### config.mk
export PLATFORM = asap7
export DESIGN_NAME = ram_arbiter
export DESIGN_NICKNAME = d
export VERILOG_FILES = /design/src/rtl/ram_arbiter.sv
export SDC_FILE = /design/constraint.sdc
export NUM_CORES = 1
export LEC_CHECK = 0
export BUFFER_PORTS_ARGS = -buffer_cell BUFx2_ASAP7_75t_R
export CORE_MARGIN = 1.5
export CORE_UTILIZATION = 55
export CORNER = TC
export CTS_CLUSTER_SIZE = 24
export DETAILED_ROUTE_END_ITERATION = 10
export PLACE_DENSITY = 0.95
export SLEW_MARGIN = 5
export SYNTH_ARGS = -nofsm -noshare
export SYNTH_HDL_FRONTEND = slang
export SYNTH_SLANG_ARGS = --single-unit
### constraint.sdc
# times in ps, capacitances in fF
create_clock -name clk -period 340 [get_ports clk]
set_clock_uncertainty 5 [all_clocks]
set_input_delay 68 -clock clk [delete_from_list [all_inputs] [get_ports clk]]
set_output_delay 68 -clock clk [all_outputs]
set_load 2 [all_outputs]
### src/rtl/ram_arbiter.sv
// ram_arbiter: shares one single-port RAM (combinational read, clocked write)
// between the CPU (port A) and the loader/debug port (port B).
//
// Each access takes three cycles: IDLE (arbitrate and latch the request),
// ACCESS (RAM addressed, write strobe or read capture) and DONE (ack pulse).
// When both ports are eligible, the port that was not served last wins.
// While b_hold is high, port A is never granted.
//
// Ports:
//   clk, reset                 system clock, synchronous active-high reset
//   a_req/a_we/a_addr/a_wdata  port A request (held until a_ack)
//   a_ack, a_rdata             port A completion pulse and read data
//   b_*                        same as port A, for port B
//   b_hold                     blocks new port A grants
//   ram_addr, ram_din          registered RAM address and write data
//   ram_write_en               RAM write strobe (high in ACCESS for writes)
//   ram_dout                   RAM read data, combinational from ram_addr
//   busy                       high whenever the FSM is not in IDLE
module ram_arbiter #(
    parameter int ADDR_WIDTH = 8,
    parameter int DATA_WIDTH = 12
) (
    input  logic                  clk,
    input  logic                  reset,
    input  logic                  a_req,
    input  logic                  a_we,
    input  logic [ADDR_WIDTH-1:0] a_addr,
    input  logic [DATA_WIDTH-1:0] a_wdata,
    output logic                  a_ack,
    output logic [DATA_WIDTH-1:0] a_rdata,
    input  logic                  b_req,
    input  logic                  b_we,
    input  logic [ADDR_WIDTH-1:0] b_addr,
    input  logic [DATA_WIDTH-1:0] b_wdata,
    output logic                  b_ack,
    output logic [DATA_WIDTH-1:0] b_rdata,
    input  logic                  b_hold,
    output logic [ADDR_WIDTH-1:0] ram_addr,
    output logic [DATA_WIDTH-1:0] ram_din,
    output logic                  ram_write_en,
    input  logic [DATA_WIDTH-1:0] ram_dout,
    output logic                  busy
);

    typedef enum logic [1:0] {
        ST_IDLE   = 2'd0,
        ST_ACCESS = 2'd1,
        ST_DONE   = 2'd2
    } state_e;

    localparam logic PORT_A = 1'b0;
    localparam logic PORT_B = 1'b1;

    state_e                  state_q, state_d;
    logic                    prio_q, prio_d;
    logic                    gnt_q, gnt_d;
    logic                    lat_we_q, lat_we_d;
    logic [ADDR_WIDTH-1:0]   ram_addr_q, ram_addr_d;
    logic [DATA_WIDTH-1:0]   ram_din_q, ram_din_d;
    logic                    a_ack_q, a_ack_d;
    logic                    b_ack_q, b_ack_d;
    logic [DATA_WIDTH-1:0]   a_rdata_q, a_rdata_d;
    logic [DATA_WIDTH-1:0]   b_rdata_q, b_rdata_d;
    logic                    busy_q, busy_d;

    logic                    elig_a_s;
    logic                    elig_b_s;
    logic                    sel_s;

    // Next-state logic: arbitration in IDLE, read capture in ACCESS, priority update in DONE.
    always_comb begin
        state_d   = state_q;
        prio_d    = prio_q;
        gnt_d     = gnt_q;
        lat_we_d  = lat_we_q;
        ram_addr_d = ram_addr_q;
        ram_din_d = ram_din_q;
        a_ack_d   = 1'b0;
        b_ack_d   = 1'b0;
        a_rdata_d = a_rdata_q;
        b_rdata_d = b_rdata_q;

        elig_a_s  = a_req && !b_hold;
        elig_b_s  = b_req;

        // Contention is resolved by prio; otherwise the lone eligible port wins.
        if (elig_a_s && elig_b_s) begin
            sel_s = prio_q;
        end else if (elig_b_s) begin
            sel_s = PORT_B;
        end else begin
            sel_s = PORT_A;
        end

        case (state_q)
            ST_IDLE: begin
                if (elig_a_s || elig_b_s) begin
                    gnt_d = sel_s;
                    if (sel_s == PORT_B) begin
                        lat_we_d   = b_we;
                        ram_addr_d = b_addr;
                        ram_din_d  = b_wdata;
                    end else begin
                        lat_we_d   = a_we;
                        ram_addr_d = a_addr;
                        ram_din_d  = a_wdata;
                    end
                    state_d = ST_ACCESS;
                end else begin
                    state_d = ST_IDLE;
                end
            end
            ST_ACCESS: begin
                // Writes leave both read-data registers untouched.
                if (!lat_we_q) begin
                    if (gnt_q == PORT_B) begin
                        b_rdata_d = ram_dout;
                    end else begin
                        a_rdata_d = ram_dout;
                    end
                end else begin
                    a_rdata_d = a_rdata_q;
                end
                // Acks are registered so they appear exactly in DONE.
                if (gnt_q == PORT_B) begin
                    b_ack_d = 1'b1;
                end else begin
                    a_ack_d = 1'b1;
                end
                state_d = ST_DONE;
            end
            ST_DONE: begin
                prio_d  = ~gnt_q;
                state_d = ST_IDLE;
            end
            default: begin
                state_d = ST_IDLE;
            end
        endcase

        busy_d = (state_d != ST_IDLE);
    end

    // State and registered outputs, cleared by the synchronous reset.
    always_ff @(posedge clk) begin
        if (reset) begin
            state_q    <= ST_IDLE;
            prio_q     <= PORT_A;
            gnt_q      <= PORT_A;
            lat_we_q   <= 1'b0;
            ram_addr_q <= {ADDR_WIDTH{1'b0}};
            ram_din_q  <= {DATA_WIDTH{1'b0}};
            a_ack_q    <= 1'b0;
            b_ack_q    <= 1'b0;
            a_rdata_q  <= {DATA_WIDTH{1'b0}};
            b_rdata_q  <= {DATA_WIDTH{1'b0}};
            busy_q     <= 1'b0;
        end else begin
            state_q    <= state_d;
            prio_q     <= prio_d;
            gnt_q      <= gnt_d;
            lat_we_q   <= lat_we_d;
            ram_addr_q <= ram_addr_d;
            ram_din_q  <= ram_din_d;
            a_ack_q    <= a_ack_d;
            b_ack_q    <= b_ack_d;
            a_rdata_q  <= a_rdata_d;
            b_rdata_q  <= b_rdata_d;
            busy_q     <= busy_d;
        end
    end

    // reset gates the strobe directly so an aborted write never commits.
    assign ram_write_en = (state_q == ST_ACCESS) && lat_we_q && !reset;

    assign a_ack    = a_ack_q;
    assign b_ack    = b_ack_q;
    assign a_rdata  = a_rdata_q;
    assign b_rdata  = b_rdata_q;
    assign ram_addr = ram_addr_q;
    assign ram_din  = ram_din_q;
    assign busy     = busy_q;

endmodule

==> results of run 1 <==
-- logic make-up (layout without fill, tap and decap cells) --
logic type      count (synthesis)  count (layout)  synth area share, %
compound gates                 92              92                 27.8
buf+inv                        86             178                 13.6
flops                          52              52                 39.5
simple gates                   79              79                 19.0
-- per-stage QoR --
step                utilization, %  setup slack [ps]  hold WS, ps
floorplan                        -               107         60.3
global placement              68.2              57.5         64.0
detailed placement            68.2              55.0         63.1
CTS                           69.7              24.7         27.7
global route                  69.7              17.0         23.5
finish                        69.7              26.7         28.3
-- worst register-to-register path, stage by stage, from the launching register on --
cell	delay (ps)
DFFHQNx1	94
BUFx3	46
AND2x2	27
AO32x1	31
OR4x1	37
OA211x2	35
-- registers in the layout, indices dropped and copies added, names as in the netlist --
signal / cells
state_q: 2
gnt_q: 1
ram_din: 12
a_rdata: 12
busy: 1
b_rdata: 12
lat_we_q: 1
a_ack: 1
ram_addr: 8
prio_q: 1
b_ack: 1
-- cell usage after synthesis (all sizes together) --
| cell | n |
|---|---|
| OA211 | 67 |
| AND2 | 25 |
| OR3 | 2 |
| AO21 | 1 |
| OR4 | 23 |
| BUF | 32 |
| NOR2 | 1 |
| AOI21 | 1 |
| NAND2 | 26 |
| OA21 | 1 |
| AO32 | 21 |
| OAI21 | 1 |
| DFFHQN | 52 |
| INV | 54 |
| AND3 | 2 |
-- final cells by class --
cell class	count	area, um^2
timing repair buffer	116	8.66
clock buffer	7	0.875
sequential	52	15.2
multi-input combinational	171	18.0
inverter	54	2.38
fill	357	20.4
clock inverter	1	0.102
tap	60	1.75
-- path summary, 6_finish.rpt --
kind,cells after the start,slack [ps],startpoint,endpoint
hold / removal,2,28,ram_dout[6],b_rdata[6]
setup / recovery,4,27,state_q[0],ram_write_en
setup reg to reg,5,68,prio_q,ram_din[9]
hold reg to reg,1,60,gnt_q,a_ack
-- power groups by stage --
stage	clock network, W	logic (W)	registers [W]
2_1_floorplan	0	0.0000850	0.000217
3_3_place_gp	0	0.000115	0.000218
3_5_place_dp	0	0.000116	0.000218
4_1_cts	0.000111	0.000117	0.000210
5_1_grt	0.000116	0.000122	0.000211
6_report	0.000110	0.000117	0.000210
-- routing by layer --
metal	GRT usage (%)	share of wire [%]	vias to the layer above
M1	-	-	1273
M2	18.6	33	1679
M3	17.2	46	296
M4	3.40	13	65
M5	3.38	7.2	0
M6	0	0	0
M7	0	0	-
==> impl_results.md, run 1 <==
* Clock tree from TritonCTS: done
* Synthesized area at 38.4 um^2
* Final Hold Fails at 0
* Comb power frac at 26.8%
* Clock Sinks at 52
* Register area share after synthesis at 39.5%
* Cell Area, Placed at 45.9 um^2
* Hold WC Path Type: in -> reg
* Crit-path cells: INVx1, AND3x1, AND2x2, BUFx2
* Die width at 11.4 um
* Die area at 129 um^2
* CTS H-tree lvls at 2
* Largest net degree at the start of global routing at 50
* First-pass GRT wire length at 1450 um
* Port Buffers at 106
* CP Data Required Time at 267 ps
* Fin. max-slew vios at 0
* Num CTS Buffers at 5
* GRT Util Overall at 8.72%
* Yosys top cell by area: DFFHQNx1
* Status: completed
* Most common cell after layout, fill and taps aside: BUFx2
* Initial core utilization at 57.0%
* Final Setup Violations at 0
* Placed Cells at 453
* GPL Wtd Cong at 0.571
* Clock power frac at 25.2%
* Mean Syn Cell Area at 0.124 um^2
* Peak VDD IR at 2.56 mV
* Layout cell share with drive strength beyond 1 at 54.6%
* #FFs+latches synth at 52
* Final ANT Viol Nets at 0
* Period utilisation layout at 92.1%
* Critical path peak fanout at 5
* Diodes inserted at 0
* Detailed Route WL at 952 um
* Iter 0 DRT Violations at 146
* Vias per cell at 7.19
* Post-CTS setup repair buffer count at 0
* WP data arrival at 240 ps
* Iteration count of the initial detailed-routing pass at 4
* Post-DR wirelength/cell at 2.07 um
* Internal power component at 0.000311 W
* Hold-fix buffers, CTS at 0
* Setup crit end kind: output pin
* Delay of the slowest cell on the worst path at 72 ps
* Slowest-stage cell, CP: DFFHQNx1
* Share of the synthesized area in the top cell type at 39.5%
* Most frequent cells in the layout: 112 x BUFx2, 67 x OA211x2, 53 x INVx1, 52 x DFFHQNx1
* Setup CP Type: reg -> out
* Vias at 3313
* Total power at 0.000436 W
* Layout area overhead at 22.3%
* Longest Clk Path Bufs at 2
* Clock Latency Late Sink at 59 ps
* Syn Nets at 368
* HPWL after DPL at 708 um
* Post-Layout Inst Area at 46.9 um^2
* Final nets at 459
* CTS root buffer: BUFx2
* Distinct cells, synth at 22
* CP Buf/Inv Count at 2
* Clk pin slew, worst setup/hold paths at 50 ps
* CP top delay family: flip-flops
* M2 Wirelength at 317 um
* M3 routed WL at 442 um
* Synth warnings at 1
* RSZ-0062 raised after global routing: no
* Worst Tran Pin Value at 94.8 ps
* CP startpoint kind: flop
* Rel. slew slack at 70.4%
* Post_cts resized at 0
* Final setup TNS at 0 ps
* Top Ports at 107
* Row count at 30
* Max-cap violations at 0
* Top post-synthesis cells by area: DFFHQNx1 40%, OA211x2 20%, AO32x1 6.4%
* Power Density at 9290 nW/um^2
* DR WL M4 at 122 um
* Post-route insts no fill at 461
* Vias in the first global route at 3092
* Period minus WS final at 313 ps
* F_max at 3190 MHz
* Total gr overflow at 0
* Net Sw Power at 0.000125 W
* Sequential power share at 48.1%
* Post-Syn Instances at 309
* Total core area at 67.4 um^2
* LEAKAGE at 41.0 nW
* Residual DRC at 0
* Sw Share at 28.6%
* Chip height at 11.4 um
No activity file was read; power rests on OpenSTA's default activity.
==> run 2: changes to the inputs <==
Settings changed: CORE_ASPECT_RATIO set to 0.8.
==> run 2 against run 1 <==
Die area up 0.24%. Register-to-register slack worse by 3 ps. Flip-flop and latch count unchanged. Count of clock-buffer cells in the layout down 2. Wire length up 1.3%. Design area down 0.34%. Largest power group unchanged. Highest routed layer unchanged.
==> impl_results.md, run 2 (synthesis gave the netlist of run 1 again) <==
* Total gr overflow at 0
* Iteration count of the initial detailed-routing pass at 4
* Clock Sinks at 52
* Setup crit end kind: output pin
* Max-cap violations at 0
* CTS H-tree lvls at 2
* Post-Layout Inst Area at 46.8 um^2
* Die width at 12.3 um
* Final Hold Fails at 0
* Slowest-stage cell, CP: DFFHQNx1
* HPWL after DPL at 734 um
* Crit-path cells: INVx1, AND3x1, AND2x2, BUFx2
* Total power at 0.000418 W
* Clk pin slew, worst setup/hold paths at 59 ps
* Clock Latency Late Sink at 63 ps
* Hold-fix buffers, CTS at 0
* Total core area at 67.7 um^2
* Delay of the slowest cell on the worst path at 74 ps
* Period minus WS final at 320 ps
* Cell Area, Placed at 45.9 um^2
* Longest Clk Path Bufs at 2
* Clock tree from TritonCTS: done
* Chip height at 10.5 um
* CP startpoint kind: flop
* RSZ-0062 raised after global routing: no
* Layout area overhead at 21.8%
* Num CTS Buffers at 5
* Vias in the first global route at 3041
* Initial core utilization at 56.7%
* Top Ports at 107
* Period utilisation layout at 94.1%
* Rel. slew slack at 67.3%
* Residual DRC at 0
* Die area at 129 um^2
* Vias at 3369
* Power Density at 8940 nW/um^2
* Most common cell after layout, fill and taps aside: BUFx2
* Setup CP Type: reg -> out
* Hold WC Path Type: in -> reg
* Largest net degree at the start of global routing at 50
* Detailed Route WL at 964 um
* Layout cell share with drive strength beyond 1 at 54.7%
* Hold_ws at 21.4 ps
* GPL Wtd Cong at 0.586
* First-pass GRT wire length at 1500 um
* Post-CTS setup repair buffer count at 0
* Row count at 27
* Critical path peak fanout at 5
* F_max at 3130 MHz
* CTS root buffer: BUFx2
* WP data arrival at 247 ps
* Worst Tran Pin Value at 105 ps
* Fin. max-slew vios at 0
* Final setup TNS at 0 ps
* Most frequent cells in the layout: 111 x BUFx2, 67 x OA211x2, 53 x INVx1, 52 x DFFHQNx1
* Post_cts resized at 0
* Final nets at 460
* Vias per cell at 7.39
* Port Buffers at 106
* Diodes inserted at 0
* GRT Util Overall at 8.92%
* Fillers at 332
* Iter 0 DRT Violations at 132
* LEAKAGE at 40.7 nW
* Final core occ at 69.1%
* Peak VDD IR at 3.04 mV
* Post-DR wirelength/cell at 2.11 um
* Status: completed
* Final Setup Violations at 0
* CP Data Required Time at 267 ps
* Final ANT Viol Nets at 0
==> run 2: path summary, 6_finish.rpt <==
path	slack, ps	cells after the start	startpoint	endpoint
worst max register to register	64	5	prio_q	ram_din[5]
worst max-delay path	20	4	state_q[0]	ram_write_en
worst min register to register	63	1	gnt_q	a_ack
worst min-delay path	21	2	ram_dout[4]	a_rdata[4]
==> run 2: area by class of cell <==
class,count,area [um^2],area share (%)
Timing Repair Buffer,117,8.75,18.7
Sequential cell,52,15.2,32.4
Multi-Input combinational cell,171,18.0,38.5
Clock buffer,5,0.365,0.780
Tap cell,54,1.57,3.37
Inverter,54,2.38,5.08
Clock inverter,3,0.539,1.15
==> run 2: through the flow <==
step | setup WS (ps) | std cells
floorplan | 107 | 309
global placement | 70.4 | 448
detailed placement | 65.6 | 448
CTS | 18.7 | 456
global route | 8.66 | 456
finish | 20.2 | 456
==> run 2: power breakdown <==
part,internal (W),switching (W),total [W]
clock,0.0000227,0.0000683,0.0000911
combinational,0.0000607,0.0000565,0.000117
sequential,0.000202,0.00000807,0.000210
==> run 2: critical path: cells and delay by family (launching register included) <==
family / cells / cell delay, ps
flops: 1 / 74
simple gates: 2 / 65
buf+inv: 2 / 45
==> run 2: layer usage <==
layer / global-route usage (%) / wire length [um] / up-vias
M1: - / - / 1275
M2: 18.4 / 311 / 1690
M3: 16.8 / 428 / 320
M4: 5.05 / 158 / 84
M5: 3.47 / 65 / 0
M6: 0 / 0 / 0
M7: 0 / 0 / -
